`src/rtl/vin_pkg.sv`:
```
// Shared types for the video-input timing lock block.
//   VIN_CNT_W    : default width of timing counters and measurement fields
//   vin_state_e  : lock FSM states
//   vin_timing_t : one frame's raster timing (reference, candidate, published)
package vin_pkg;

  localparam int unsigned VIN_CNT_W = 12;

  typedef enum logic [1:0] {
    SEARCH  = 2'd0,
    MEASURE = 2'd1,
    TRACK   = 2'd2
  } vin_state_e;

  typedef struct packed {
    logic [VIN_CNT_W-1:0] hact;
    logic [VIN_CNT_W-1:0] htotal;
    logic [VIN_CNT_W-1:0] vact;
    logic [VIN_CNT_W-1:0] vtotal;
  } vin_timing_t;

endpackage

```
`src/rtl/vin_edge_det.sv`:
```
// Registers a sync input once and flags its rising edge.
//   clk, rst_n : pixel clock, async active-low reset
//   d          : raw sync input
//   q          : registered copy of d
//   rise       : high for one cycle when q goes 0->1 (one cycle after d)
module vin_edge_det (
  input  logic clk,
  input  logic rst_n,
  input  logic d,
  output logic q,
  output logic rise
);

  logic cur_q, cur_d;
  logic prev_q, prev_d;

  always_comb begin
    cur_d  = d;
    prev_d = cur_q;
  end

  always_ff @(posedge clk or negedge rst_n) begin
    if (!rst_n) begin
      cur_q  <= 1'b0;
      prev_q <= 1'b0;
    end else begin
      cur_q  <= cur_d;
      prev_q <= prev_d;
    end
  end

  assign q    = cur_q;
  assign rise = cur_q & ~prev_q;

endmodule

```
`src/rtl/vin_timing_lock.sv`:
```
// Measures incoming raster timing per frame, declares lock after LOCK_FRAMES
// identical frames and passes vsync/de downstream only while locked.
//   clk, rst_n          : pixel clock (2 pixels/clock), async active-low reset
//   v_vsync/v_hsync/v_de/v_pixel : video from the input stage
//   o_vsync/o_de        : registered, gated by lock
//   o_hsync/o_pixel     : registered, ungated
//   t_hact/t_htotal/t_vact/t_vtotal : timing of last locked frame
//   locked, timing_err  : lock status, one-cycle pulse on loss/mismatch
// The timing record fields are VIN_CNT_W wide; CNT_W must match it.
module vin_timing_lock import vin_pkg::*; #(
  parameter int unsigned CNT_W       = VIN_CNT_W,
  parameter int unsigned LOCK_FRAMES = 3
) (
  input  logic             clk,
  input  logic             rst_n,
  input  logic             v_vsync,
  input  logic             v_hsync,
  input  logic             v_de,
  input  logic [47:0]      v_pixel,
  output logic             o_vsync,
  output logic             o_hsync,
  output logic             o_de,
  output logic [47:0]      o_pixel,
  output logic [CNT_W-1:0] t_hact,
  output logic [CNT_W-1:0] t_htotal,
  output logic [CNT_W-1:0] t_vact,
  output logic [CNT_W-1:0] t_vtotal,
  output logic             locked,
  output logic             timing_err
);

  localparam logic [CNT_W-1:0] CNT_MAX   = '1;
  localparam logic [3:0]       MATCH_MAX = 4'(LOCK_FRAMES);

  function automatic logic [CNT_W-1:0] sat_inc(input logic [CNT_W-1:0] v);
    return (v == CNT_MAX) ? v : v + 1'b1;
  endfunction

  logic hs_q, hs_rise, vs_q, vs_rise;

  vin_edge_det u_hs_det (.clk(clk), .rst_n(rst_n), .d(v_hsync), .q(hs_q), .rise(hs_rise));
  vin_edge_det u_vs_det (.clk(clk), .rst_n(rst_n), .d(v_vsync), .q(vs_q), .rise(vs_rise));

  logic             de_q, de_d;
  logic [47:0]      pix_q, pix_d;
  logic [CNT_W-1:0] h_cnt_q, h_cnt_d, de_cnt_q, de_cnt_d;
  logic [CNT_W-1:0] vact_q, vact_d, line_cnt_q, line_cnt_d;
  logic [CNT_W-1:0] first_hact_q, first_hact_d, htotal_q, htotal_d;
  logic             bad_q, bad_d;
  vin_state_e       state_q, state_d;
  vin_timing_t      ref_q, ref_d, t_q, t_d, cand;
  logic [3:0]       match_q, match_d;
  logic             locked_q, locked_d, err_q, err_d;

  // Post-line-close values, so a coincident vsync sees the updated counts.
  logic [CNT_W-1:0] line_htotal, line_hact, vact_ln, line_cnt_ln, first_hact_ln, htotal_ln;
  logic             bad_ln, h_loss, cand_ok;

  always_comb begin
    de_d  = v_de;
    pix_d = v_pixel;

    // Line stage
    h_cnt_d       = sat_inc(h_cnt_q);
    de_cnt_d      = de_q ? sat_inc(de_cnt_q) : de_cnt_q;
    line_htotal   = '0;
    line_hact     = '0;
    vact_ln       = vact_q;
    line_cnt_ln   = line_cnt_q;
    first_hact_ln = first_hact_q;
    htotal_ln     = htotal_q;
    bad_ln        = bad_q;
    h_loss        = 1'b0;
    if (hs_rise) begin
      line_htotal = sat_inc(h_cnt_q);
      line_hact   = de_cnt_d;  // DE in the rise cycle belongs to the closing line
      htotal_ln   = line_htotal;
      if (line_hact != '0) begin
        if (vact_q == '0) first_hact_ln = line_hact;
        else if (line_hact != first_hact_q) bad_ln = 1'b1;
        vact_ln = sat_inc(vact_q);
      end
      line_cnt_ln = sat_inc(line_cnt_q);
      h_cnt_d     = '0;
      de_cnt_d    = '0;
    end else begin
      h_loss = (h_cnt_d == CNT_MAX);
    end
    if (h_cnt_d == CNT_MAX || de_cnt_d == CNT_MAX || line_htotal == CNT_MAX ||
        line_hact == CNT_MAX || vact_ln == CNT_MAX || line_cnt_ln == CNT_MAX)
      bad_ln = 1'b1;

    cand.hact   = first_hact_ln;
    cand.htotal = htotal_ln;
    cand.vact   = vact_ln;
    cand.vtotal = line_cnt_ln;
    cand_ok     = (cand.hact != '0) && (cand.htotal != '0) &&
                  (cand.vact != '0) && (cand.vtotal != '0);

    // Frame stage
    vact_d       = vact_ln;
    line_cnt_d   = line_cnt_ln;
    first_hact_d = first_hact_ln;
    htotal_d     = htotal_ln;
    bad_d        = bad_ln;
    if (vs_rise) begin
      vact_d       = '0;
      line_cnt_d   = '0;
      first_hact_d = '0;
      htotal_d     = '0;
      bad_d        = 1'b0;
    end

    // Lock FSM
    state_d  = state_q;
    ref_d    = ref_q;
    match_d  = match_q;
    locked_d = locked_q;
    t_d      = t_q;
    err_d    = 1'b0;
    unique case (state_q)
      SEARCH: if (vs_rise) state_d = MEASURE;
      MEASURE: begin
        if (vs_rise && !bad_ln && cand_ok) begin
          ref_d   = cand;
          match_d = '0;
          state_d = TRACK;
        end
      end
      TRACK: begin
        if (h_loss) begin
          locked_d = 1'b0;
          err_d    = 1'b1;
          match_d  = '0;
          state_d  = SEARCH;
        end else if (vs_rise) begin
          if (!bad_ln && cand == ref_q) begin
            if (match_q != MATCH_MAX) match_d = match_q + 4'd1;
            if (match_d == MATCH_MAX) begin
              locked_d = 1'b1;
              t_d      = cand;
            end
          end else begin
            ref_d    = cand;
            match_d  = '0;
            locked_d = 1'b0;
            err_d    = 1'b1;
          end
        end
      end
      default: state_d = SEARCH;
    endcase
  end

  always_ff @(posedge clk or negedge rst_n) begin
    if (!rst_n) begin
      de_q         <= 1'b0;
      pix_q        <= '0;
      h_cnt_q      <= '0;
      de_cnt_q     <= '0;
      vact_q       <= '0;
      line_cnt_q   <= '0;
      first_hact_q <= '0;
      htotal_q     <= '0;
      bad_q        <= 1'b0;
      state_q      <= SEARCH;
      ref_q        <= '0;
      t_q          <= '0;
      match_q      <= '0;
      locked_q     <= 1'b0;
      err_q        <= 1'b0;
    end else begin
      de_q         <= de_d;
      pix_q        <= pix_d;
      h_cnt_q      <= h_cnt_d;
      de_cnt_q     <= de_cnt_d;
      vact_q       <= vact_d;
      line_cnt_q   <= line_cnt_d;
      first_hact_q <= first_hact_d;
      htotal_q     <= htotal_d;
      bad_q        <= bad_d;
      state_q      <= state_d;
      ref_q        <= ref_d;
      t_q          <= t_d;
      match_q      <= match_d;
      locked_q     <= locked_d;
      err_q        <= err_d;
    end
  end

  // vs_q/de_q and locked_q load on the same edge, so this equals a
  // register of (input & next lock state).
  assign o_vsync    = vs_q & locked_q;
  assign o_de       = de_q & locked_q;
  assign o_hsync    = hs_q;
  assign o_pixel    = pix_q;
  assign t_hact     = t_q.hact;
  assign t_htotal   = t_q.htotal;
  assign t_vact     = t_q.vact;
  assign t_vtotal   = t_q.vtotal;
  assign locked     = locked_q;
  assign timing_err = err_q;

endmodule

```
`config.mk`:
```
export PLATFORM = asap7
export DESIGN_NAME = vin_timing_lock
export DESIGN_NICKNAME = d
export VERILOG_FILES = /design/src/rtl/vin_pkg.sv /design/src/rtl/vin_edge_det.sv /design/src/rtl/vin_timing_lock.sv
export SDC_FILE = /design/constraint.sdc
export NUM_CORES = 1
export LEC_CHECK = 0
export BUFFER_PORTS_ARGS = -buffer_cell BUFx2_ASAP7_75t_R
export CELL_PAD_IN_SITES_DETAIL_PLACEMENT = 0
export CELL_PAD_IN_SITES_GLOBAL_PLACEMENT = 2
export CORE_ASPECT_RATIO = 1.1
export CORE_MARGIN = 1.5
export CORE_UTILIZATION = 44
export CORNER = BC
export CTS_CLUSTER_SIZE = 30
export DETAILED_ROUTE_END_ITERATION = 6
export PLACE_DENSITY_LB_ADDON = 0.08
export SLEW_MARGIN = 20
export SYNTH_ARGS = -nofsm -noshare
export SYNTH_HDL_FRONTEND = slang
export SYNTH_SLANG_ARGS = --single-unit
```
`constraint.sdc`:
```
# times in ps, capacitances in fF
create_clock -name clk -period 1090 [get_ports clk]
set_clock_uncertainty 20 [all_clocks]
set_input_delay 218 -clock clk [delete_from_list [all_inputs] [get_ports clk]]
set_output_delay 218 -clock clk [all_outputs]
set_load 5 [all_outputs]
```
==> flow_metrics.env, run 1 <==
export IMPL_yosys_warnings=1
export IMPL_finalCritPeriodShare_pct=65.1
export IMPL_depth_of_the_worst_register_to_register_path=13
export IMPL_ir_worst_vdd_mv=1.73
export IMPL_netlist_top_cells_area="DFFASRHQNx1_ASAP7_75t_R, INVx1_ASAP7_75t_R, OA21x2_ASAP7_75t_R"
export IMPL_place_detailed_hpwl_um=3420
export IMPL_p_int_w=0.000626
export IMPL_detailroute_via_count=13500
export IMPL_wire_length_of_the_first_global_routing_pass_um=7010
export IMPL_design_core_area_um2=429
export IMPL_setup_slack_of_the_most_critical_reg_to_reg_path_ps=381
export IMPL_outcome="finished clean"
export IMPL_switching_power_w=0.000362
export IMPL_worstSetupPathType="reg2reg"
export IMPL_ioPinCount=154
export IMPL_power_leakage_nw=109
export IMPL_postSynthAreaPerCell_um2=0.145
export IMPL_regToRegStartpoint="u_hs_det.q"
export IMPL_place_ws_ps=389
export IMPL_n_antenna_cell=0
export IMPL_global_route_usage_total_pct=9.57
export IMPL_timing_critical_path_required_ps=1125
export IMPL_fin_hold_ws_ps=21.4
export IMPL_die_width_um=22.9
export IMPL_synth_async_sr_flop_share_pct=100
export IMPL_postLayoutCoreUtil_pct=50.4
export IMPL_grt_overflow=0
export IMPL_yosysSeqAreaShare_pct=45.4
export IMPL_tightestPinTransition_ps=229
export IMPL_report_final_slew_viol_count=0
export IMPL_cts_sinks=230
export IMPL_arrival_ps=744
export IMPL_drt_pre_antenna_iters=4
export IMPL_cp_end_kind="register"
export IMPL_clock_latency_ps=64
export IMPL_max_cap_viol_count=0
export IMPL_wirelength_um=4660
export IMPL_vias_per_cell=7.46
export IMPL_hold_viol_final=0
export IMPL_startpoint_type_of_the_worst_setup_path="register"
export IMPL_cts_buffers=14
export IMPL_power_switching_share_pct=36.7
export IMPL_io_buffer_count=153
export IMPL_synth_area_um2=192
export IMPL_gp_congestion=0.557
export IMPL_max_slew_margin_rel_pct=28.4
export IMPL_dominantRegCellSynth="DFFASRHQNx1_ASAP7_75t_R"
export IMPL_die_area_um2=571
export IMPL_floorplan_die_height_um=24.9
export IMPL_drive_gt1_share_pct=30.6
export IMPL_synth_cell_type_count=42
export IMPL_final_net_count=1701
export IMPL_clockBufferDepth=3
export IMPL_grt_start_max_net_pins=113
export IMPL_power_per_cell_area_nw_per_um2=4560
export IMPL_post_synth_top_area_cell="DFFASRHQNx1_ASAP7_75t_R"
export IMPL_routedWlPerCell_um=2.57
export IMPL_setup_total_negative_slack_ps=0
export IMPL_clock_tree_htree_level_count=1
export IMPL_setup_violations_final=0
export IMPL_floorplan_initialDensity_pct=44.8
export IMPL_postRouteAntennaNets=0
export IMPL_netlist_instances=1322
export IMPL_detailedRoute_firstIterationViolations=332
export IMPL_min_delay_path_depth=1
export IMPL_clk_pin_slew_worst_paths_ps=14
export IMPL_clock_tree_from_tritoncts="built"
export IMPL_ys_seq_elements=230
export IMPL_synthDominantCellAreaShare_pct=45.4
export IMPL_cts_resized_gates=0
export IMPL_first_global_vias=12000
export IMPL_quantity_of_hold_fixing_buffers_added_after_cts=0
export IMPL_n_fill_cell=2319
export IMPL_post_synth_top_count_cell="DFFASRHQNx1_ASAP7_75t_R"
export IMPL_combinationalPowerShare_pct=41.8
export IMPL_hold_end="u_vs_det.prev_q"
export IMPL_post_route_drc_count=0
export IMPL_rsz_0062_raised_after_global_routing="no"
export IMPL_cts_setup_buffers=0
export IMPL_hold_path_class="reg2reg"
export IMPL_placementRows=80
export IMPL_worstReg2RegEnd="t_hact[5]"
export IMPL_synth_top_cells_by_count="DFFASRHQNx1_ASAP7_75t_R, INVx1_ASAP7_75t_R, AND2x2_ASAP7_75t_R"
export IMPL_maxClockFrequency_mhz=1410
export IMPL_crit_path_max_fanout=53
export IMPL_p_clk_share_pct=24.2
export IMPL_clock_root_cell="BUFx8_ASAP7_75t_R"
export IMPL_area_delta_synth_final_pct=12.7
export IMPL_postLayoutSetupSlackWorst_ps=381
export IMPL_startpoint="u_hs_det.q"
export IMPL_hold_path_startpoint="u_vs_det.q"
export IMPL_power_sequential_fraction_pct=33.9
export IMPL_period_minus_ws_final_ps=709
==> routing by layer <==
layer | wire length, um | part of all wire (%) | track usage (%)
M5 | 130 | 2.8 | 1.73
M3 | 2480 | 53 | 21.2
M6 | 0 | 0 | 0
M7 | 0 | 0 | 0
M2 | 1750 | 38 | 21.6
M4 | 306 | 6.6 | 1.75
==> power by group through the flow <==
stage / logic (W) / registers, W / clock network [W]
floorplan: 0.000374 / 0.000324 / 0
global placement: 0.000411 / 0.000340 / 0
detailed placement: 0.000411 / 0.000340 / 0
CTS: 0.000413 / 0.000335 / 0.000243
global route: 0.000430 / 0.000338 / 0.000251
finish: 0.000413 / 0.000335 / 0.000240
==> kinds of logic after synthesis <==
group           Yosys count  share of synthesized area (%)
compound gates          322                           19.3
xor+xnor                 57                           4.76
buf+inv                 266                           8.05
flops                   230                           45.4
other cells               1                         0.0228
simple gates            446                           22.5
==> cell usage in the layout, fill, tap and decap left out, types with 4 or more instances in the layout <==
| cell | n |
|---|---|
| AO21x1_ASAP7_75t_R | 72 |
| AND3x1_ASAP7_75t_R | 40 |
| XNOR2x2_ASAP7_75t_R | 40 |
| AOI211x1_ASAP7_75t_R | 6 |
| NOR3x1_ASAP7_75t_R | 13 |
| INVx1_ASAP7_75t_R | 188 |
| BUFx16f_ASAP7_75t_R | 12 |
| AOI21x1_ASAP7_75t_R | 57 |
| OR5x1_ASAP7_75t_R | 28 |
| AO221x1_ASAP7_75t_R | 5 |
| DFFASRHQNx1_ASAP7_75t_R | 230 |
| OA22x2_ASAP7_75t_R | 4 |
| BUFx2_ASAP7_75t_R | 153 |
| OA211x2_ASAP7_75t_R | 55 |
| OR3x1_ASAP7_75t_R | 33 |
| BUFx8_ASAP7_75t_R | 4 |
| NAND2x1_ASAP7_75t_R | 73 |
| OR4x1_ASAP7_75t_R | 35 |
| AO32x1_ASAP7_75t_R | 8 |
| OR2x2_ASAP7_75t_R | 25 |
| OA21x2_ASAP7_75t_R | 71 |
| OA31x2_ASAP7_75t_R | 9 |
| BUFx3_ASAP7_75t_R | 6 |
| AND4x1_ASAP7_75t_R | 16 |
| AND2x4_ASAP7_75t_R | 12 |
| OAI21x1_ASAP7_75t_R | 13 |
| AOI22x1_ASAP7_75t_R | 8 |
| AND2x2_ASAP7_75t_R | 79 |
| TIEHIx1_ASAP7_75t_R | 230 |
| AND5x1_ASAP7_75t_R | 11 |
| NOR2x1_ASAP7_75t_R | 75 |
| AO31x2_ASAP7_75t_R | 4 |
| XOR2x2_ASAP7_75t_R | 17 |
==> layout make-up <==
class | count | area (um2) | area share (%)
multi-input combinational | 825 | 89.4 | 41.3
sequential | 230 | 87.2 | 40.3
inverter | 188 | 8.22 | 3.80
clock inverter | 7 | 0.612 | 0.283
tie | 230 | 10.1 | 4.65
timing repair buffer | 159 | 11.7 | 5.41
clock buffer | 17 | 4.62 | 2.13
tap | 160 | 4.67 | 2.16
==> worst max-delay path by stage <==
stage	end	slack, ps
2_1_floorplan	t_hact[10]	624
3_3_place_gp	t_hact[1]	397
3_5_place_dp	t_hact[1]	389
4_1_cts	t_hact[1]	383
5_1_grt	t_hact[5]	360
6_report	t_hact[5]	381
==> worst max-delay path, stage by stage (launching register included) <==
cell and delay [ps]:
DFFASRHQNx1_ASAP7_75t_R 61, INVx1_ASAP7_75t_R 32, AND2x2_ASAP7_75t_R 61, AND4x1_ASAP7_75t_R 42
INVx1_ASAP7_75t_R 12, AO21x1_ASAP7_75t_R 74, OA21x2_ASAP7_75t_R 34, OR5x1_ASAP7_75t_R 31
OR5x1_ASAP7_75t_R 32, OR5x1_ASAP7_75t_R 33, OR4x2_ASAP7_75t_R 65, BUFx3_ASAP7_75t_R 59
INVx1_ASAP7_75t_R 89, AOI21x1_ASAP7_75t_R 15
==> through the flow <==
stage / std cells / power, W / area (um2)
after floorplan: 1551 / 0.000698 / 202
after global placement: 1792 / 0.000752 / 211
after detailed placement: 1792 / 0.000752 / 211
after CTS: 1816 / 0.000991 / 216
after global routing: 1816 / 0.00102 / 216
final: 1816 / 0.000988 / 216
Note: power is estimated with default switching activity, not from simulation.
==> run 2: changes to the inputs <==
Settings changed: CORE_UTILIZATION 44 to 37.
Clock period 1090 ps to 580 ps, I/O delays scaled along.
==> run 2 against run 1 <==
  * Worst hold slack better by 6.2 ps
  * Sequential power is 87% higher
  * Clock power increased by 94%
  * Largest power group unchanged
  * Total power is 90% higher
  * Routed wire length up 7.8%
  * Maximum frequency is 26% higher
  * Register-to-register slack got worse by 360 ps
  * Combinational power grew 91%
  * Critical path depth stayed put
  * Global-route usage fell by 0.72 points
  * Via count grew 0.66%
==> flow_metrics.env, run 2 (synthesized netlist as in run 1, its figures left out) <==
export IMPL_outcome="finished clean"
export IMPL_wire_length_of_the_first_global_routing_pass_um=7470
export IMPL_global_route_usage_total_pct=8.84
export IMPL_die_area_um2=665
export IMPL_max_cap_viol_count=0
export IMPL_postLayoutCoreUtil_pct=42.6
export IMPL_drt_pre_antenna_iters=4
export IMPL_floorplan_die_height_um=26.9
export IMPL_maxClockFrequency_mhz=1780
export IMPL_power_per_cell_area_nw_per_um2=8560
export IMPL_detailedRoute_firstIterationViolations=388
export IMPL_design_core_area_um2=516
export IMPL_report_final_slew_viol_count=0
export IMPL_hold_end="match_q[1]"
export IMPL_first_global_vias=12400
export IMPL_ioPinCount=154
export IMPL_place_detailed_hpwl_um=3750
export IMPL_power_leakage_nw=112
export IMPL_cp_end_kind="register"
export IMPL_timing_critical_path_required_ps=617
export IMPL_worstReg2RegEnd="ref_q[35]"
export IMPL_rsz_0062_raised_after_global_routing="no"
export IMPL_period_minus_ws_final_ps=561
export IMPL_worstSetupPathType="reg2reg"
export IMPL_die_width_um=24.7
export IMPL_ir_worst_vdd_mv=5.24
export IMPL_grt_start_max_net_pins=95
export IMPL_floorplan_initialDensity_pct=37.2
export IMPL_startpoint_type_of_the_worst_setup_path="register"
export IMPL_post_route_drc_count=0
export IMPL_drive_gt1_share_pct=31.6
export IMPL_most_common_layout_cells="DFFASRHQNx1_ASAP7_75t_R, TIEHIx1_ASAP7_75t_R, INVx1_ASAP7_75t_R"
export IMPL_placementRows=88
export IMPL_cts_buffers=15
export IMPL_detailroute_via_count=13600
export IMPL_regToRegStartpoint="de_cnt_q[2]"
export IMPL_arrival_ps=598
export IMPL_wirelength_um=5030
export IMPL_routedWlPerCell_um=2.71
export IMPL_depth_of_the_worst_register_to_register_path=13
export IMPL_hold_path_class="reg2reg"
export IMPL_setup_total_negative_slack_ps=0
export IMPL_finalCritPeriodShare_pct=96.8
export IMPL_min_delay_path_depth=1
export IMPL_cts_sinks=230
export IMPL_hold_viol_final=0
export IMPL_clock_tree_htree_level_count=1
export IMPL_crit_path_max_fanout=48
export IMPL_io_buffer_count=153
export IMPL_max_slew_margin_rel_pct=53.7
export IMPL_vias_per_cell=7.35
export IMPL_hold_path_startpoint="match_q[1]"
export IMPL_clk_pin_slew_worst_paths_ps=14
export IMPL_clock_tree_from_tritoncts="built"
export IMPL_clock_latency_ps=65
export IMPL_gp_congestion=0.576
export IMPL_final_net_count=1723
export IMPL_clockBufferDepth=3
export IMPL_setup_slack_of_the_most_critical_reg_to_reg_path_ps=19
export IMPL_tightestPinTransition_ps=148
export IMPL_postRouteAntennaNets=0
export IMPL_n_antenna_cell=0
export IMPL_area_delta_synth_final_pct=14.4
export IMPL_setup_violations_final=0
export IMPL_grt_overflow=0
export IMPL_clock_root_cell="BUFx8_ASAP7_75t_R"
[run 2: cell count changes in the layout (fill, tap and decap cells not counted), sizes merged]
cell,change
BUF,+20
INV,+2
[run 2: metrics by stage]
step	std cells	setup slack, ps	hold WS (ps)	area, um2	power (W)
global placement	1828	35.8	25.7	214	0.00143
global route	1854	7.16	24.4	220	0.00195
CTS	1853	24.5	25.9	219	0.00189
finish	1854	18.6	27.6	220	0.00188
floorplan	1551	114	18.9	202	0.00131
detailed placement	1828	30.5	27.5	214	0.00143
[run 2: cell type report]
class,count,area [um2]
sequential,230,87.2
clock buffer,16,4.61
tap,176,5.13
timing repair buffer,180,14.3
multi-input combinational,825,89.4
clock inverter,9,0.846
fill,2704,296
inverter,188,8.22
tie,230,10.1
[run 2: per-layer routing]
| metal | track usage, % | part of all wire (%) | wire length [um] | vias up |
|---|---|---|---|---|
| M6 | 0 | 0 | 0 | 0 |
| M5 | 1.47 | 2.2 | 113 | 0 |
| M1 | - | - | - | 4931 |
| M3 | 19.6 | 53 | 2670 | 591 |
| M4 | 1.64 | 5.7 | 288 | 126 |
| M2 | 19.9 | 39 | 1950 | 7982 |
| M7 | 0 | 0 | 0 | - |
[run 2: power breakdown]
group / leakage [nW] / switching, W / internal (W) / total (W)
sequential: 24.7 / 0.0000872 / 0.000540 / 0.000628
combinational: 82.5 / 0.000377 / 0.000411 / 0.000788
clock: 5.25 / 0.000232 / 0.000234 / 0.000466
total: 112 / 0.000696 / 0.00119 / 0.00188
[run 2: how the worst max path moves through the flow]
| stage | start | end | slack (ps) | depth (start not counted) |
|---|---|---|---|---|
| 3_3_place_gp | de_cnt_q[5] | ref_q[47] | 36 | 13 |
| 2_1_floorplan | de_cnt_q[5] | t_hact[10] | 114 | 17 |
| 6_report | de_cnt_q[2] | ref_q[35] | 19 | 13 |
| 5_1_grt | de_cnt_q[0] | ref_q[31] | 7 | 13 |
| 4_1_cts | de_cnt_q[5] | ref_q[47] | 25 | 13 |
| 3_5_place_dp | de_cnt_q[5] | ref_q[42] | 30 | 13 |
[run 2: timing repair]
action                                  in CTS  in global routing
setup buffers                                0                  0
endpoints found under the setup margin       0                  1
resized for setup                            0                  1
hold buffers                                 0                  0
[run 2: critical path, cell delays in order (launching register included)]
cell                     delay (ps)
DFFASRHQNx1_ASAP7_75t_R          63
OR5x1_ASAP7_75t_R                47
OR3x1_ASAP7_75t_R                42
OA211x2_ASAP7_75t_R              38
AND5x2_ASAP7_75t_R               26
AO21x2_ASAP7_75t_R               45
AO21x1_ASAP7_75t_R               39
XOR2x2_ASAP7_75t_R               26
OR4x1_ASAP7_75t_R                31
OR5x1_ASAP7_75t_R                44
NOR3x2_ASAP7_75t_R               32
OAI21x1_ASAP7_75t_R              12
BUFx6f_ASAP7_75t_R               26
AO21x1_ASAP7_75t_R               28
==> run 3: changes to the inputs <==
Settings changed: CORE_UTILIZATION 37 to 44.
Clock period 580 ps to 655 ps, I/O delays scaled along.
==> run 3 against run 2 <==
  * Global-route usage increased by 0.69 points
  * Critical path type unchanged
  * Non-clock buffer count decreased by 13
  * Sequential share of layout area increased by 0.44 points
  * Setup slack improved by 46 ps
  * Maximum frequency decreased by 5.0%
  * Sequential power decreased by 11%
  * Worst hold slack got worse by 6.8 ps
  * Final area decreased by 1.1%
  * Critical path depth unchanged
  * First-iteration DRC count increased by 4.1%
==> flow_metrics.env, run 3 (synthesized netlist as in run 1, its figures left out) <==
export IMPL_outcome="finished clean"
export IMPL_vias_per_cell=7.45
export IMPL_global_route_usage_total_pct=9.53
export IMPL_clk_pin_slew_worst_paths_ps=14
export IMPL_detailedRoute_firstIterationViolations=404
export IMPL_cts_sinks=230
export IMPL_clock_tree_from_tritoncts="built"
export IMPL_clock_tree_htree_level_count=1
export IMPL_tightestPinTransition_ps=207
export IMPL_gp_congestion=0.562
export IMPL_cp_cell_sequence="OR4x1, OR3x1, OA211x2, AND5x2, AO21x2, AO21x1, XOR2x2, OR4x1, OR5x1, NOR3x2, BUFx6f, OA211x2, AO21x1"
export IMPL_die_area_um2=571
export IMPL_cp_buffers_inverters=1
export IMPL_grt_start_max_net_pins=82
export IMPL_clockBufferDepth=3
export IMPL_switching_power_w=0.000596
export IMPL_p_int_w=0.00105
export IMPL_area_delta_synth_final_pct=13.1
export IMPL_placementRows=80
export IMPL_startpoint_type_of_the_worst_setup_path="register"
export IMPL_final_net_count=1709
export IMPL_power_per_cell_area_nw_per_um2=7580
export IMPL_quantity_of_hold_fixing_buffers_added_after_cts=0
export IMPL_first_global_vias=11800
export IMPL_die_width_um=22.9
export IMPL_ir_worst_vdd_mv=3.52
export IMPL_io_buffer_count=153
export IMPL_critical_path_slowest_cell="DFFASRHQNx1_ASAP7_75t_R"
export IMPL_maxClockFrequency_mhz=1690
export IMPL_wire_length_of_the_first_global_routing_pass_um=6990
export IMPL_hold_viol_final=0
export IMPL_place_detailed_hpwl_um=3410
export IMPL_arrival_ps=618
export IMPL_postRouteAntennaNets=0
export IMPL_timing_critical_path_max_delay_family="simple AND/OR/NAND/NOR gates"
export IMPL_worst_path_largest_cell_delay_ps=57
export IMPL_layout_cells_non_filler=1822
export IMPL_power_leakage_nw=110
export IMPL_timing_critical_path_required_ps=682
export IMPL_power_sequential_fraction_pct=33.8
export IMPL_crit_path_max_fanout=34
export IMPL_detailroute_via_count=13600
export IMPL_worstSetupPathType="reg2reg"
export IMPL_setup_total_negative_slack_ps=0
export IMPL_n_fill_cell=2341
export IMPL_clock_root_cell="BUFx8_ASAP7_75t_R"
export IMPL_combinationalPowerShare_pct=41.8
export IMPL_max_slew_margin_rel_pct=35.2
export IMPL_cts_resized_gates=0
export IMPL_place_inst=1800
export IMPL_hold_path_class="reg2reg"
export IMPL_routedWlPerCell_um=2.55
export IMPL_post_route_drc_count=0
export IMPL_finalCritPeriodShare_pct=90.2
export IMPL_m2_wl_um=1770
export IMPL_report_final_slew_viol_count=0
export IMPL_wire_length_on_m3_um=2440
export IMPL_setup_violations_final=0
export IMPL_wirelength_um=4650
export IMPL_p_clk_share_pct=24.4
export IMPL_cp_end_kind="register"
export IMPL_power_switching_share_pct=36.2
export IMPL_ioPinCount=154
export IMPL_max_cap_viol_count=0
export IMPL_wl_m4_um=287
export IMPL_drive_gt1_share_pct=30.9
export IMPL_cts_setup_buffers=0
export IMPL_grt_overflow=0
export IMPL_rsz_0062_raised_after_global_routing="no"
export IMPL_clock_latency_ps=67
export IMPL_floorplan_initialDensity_pct=44.8
export IMPL_n_antenna_cell=0
export IMPL_most_common_layout_cells="DFFASRHQNx1_ASAP7_75t_R, TIEHIx1_ASAP7_75t_R, INVx1_ASAP7_75t_R"
export IMPL_design_core_area_um2=429
export IMPL_period_minus_ws_final_ps=591
export IMPL_cts_buffers=14
export IMPL_floorplan_die_height_um=24.9
export IMPL_drt_pre_antenna_iters=4
[run 3: routing by layer]
metal  GRT usage, %  part of all wire (%)
M2             22.0                    38
M7                0                     0
M6                0                     0
M5             2.04                   3.2
M4             1.32                   6.2
M3             20.9                    53
[run 3: cell type report]
type	instances	area [um2]	share of cell area, %
Clock buffer	19	4.93	2.27
Clock inverter	3	0.277	0.127
Inverter	188	8.22	3.78
Multi-Input combinational cell	825	89.4	41.1
Sequential cell	230	87.2	40.1
Tap cell	160	4.67	2.15
Tie cell	230	10.1	4.63
Timing Repair Buffer	167	12.6	5.80
[run 3: through the flow]
step	utilization (%)	worst slack (ps)	cell area (um2)	hold WS [ps]	total power, W
after floorplan	-	189	202	18.9	0.00116
final	50.6	64.1	217	20.8	0.00165
after CTS	50.6	82.5	217	21.1	0.00165
after global routing	50.6	61.3	217	22.7	0.00170
after detailed placement	49.4	88.7	212	21.0	0.00125
after global placement	49.4	91.4	212	20.2	0.00125
[run 3: final timing paths]
check / to / slack, ps / startpoint / depth (start not counted)
max: ref_q[43] / 64 / de_cnt_q[5] / 13
min: u_vs_det.prev_q / 21 / u_vs_det.q / 1
max reg2reg: ref_q[43] / 64 / de_cnt_q[5] / 13
min reg2reg: u_vs_det.prev_q / 21 / u_vs_det.q / 1
max in group asynchronous: de_q / 440 / rst_n / 2
min in group asynchronous: h_cnt_q[4] / 52 / rst_n / 1
[run 3: power groups by stage]
stage	Clock, W	Sequential [W]	Combinational, W
after global placement	0	0.000566	0.000683
final	0.000402	0.000557	0.000688
after floorplan	0	0.000539	0.000622
after CTS	0.000406	0.000557	0.000687
after global routing	0.000423	0.000563	0.000714
after detailed placement	0	0.000566	0.000684
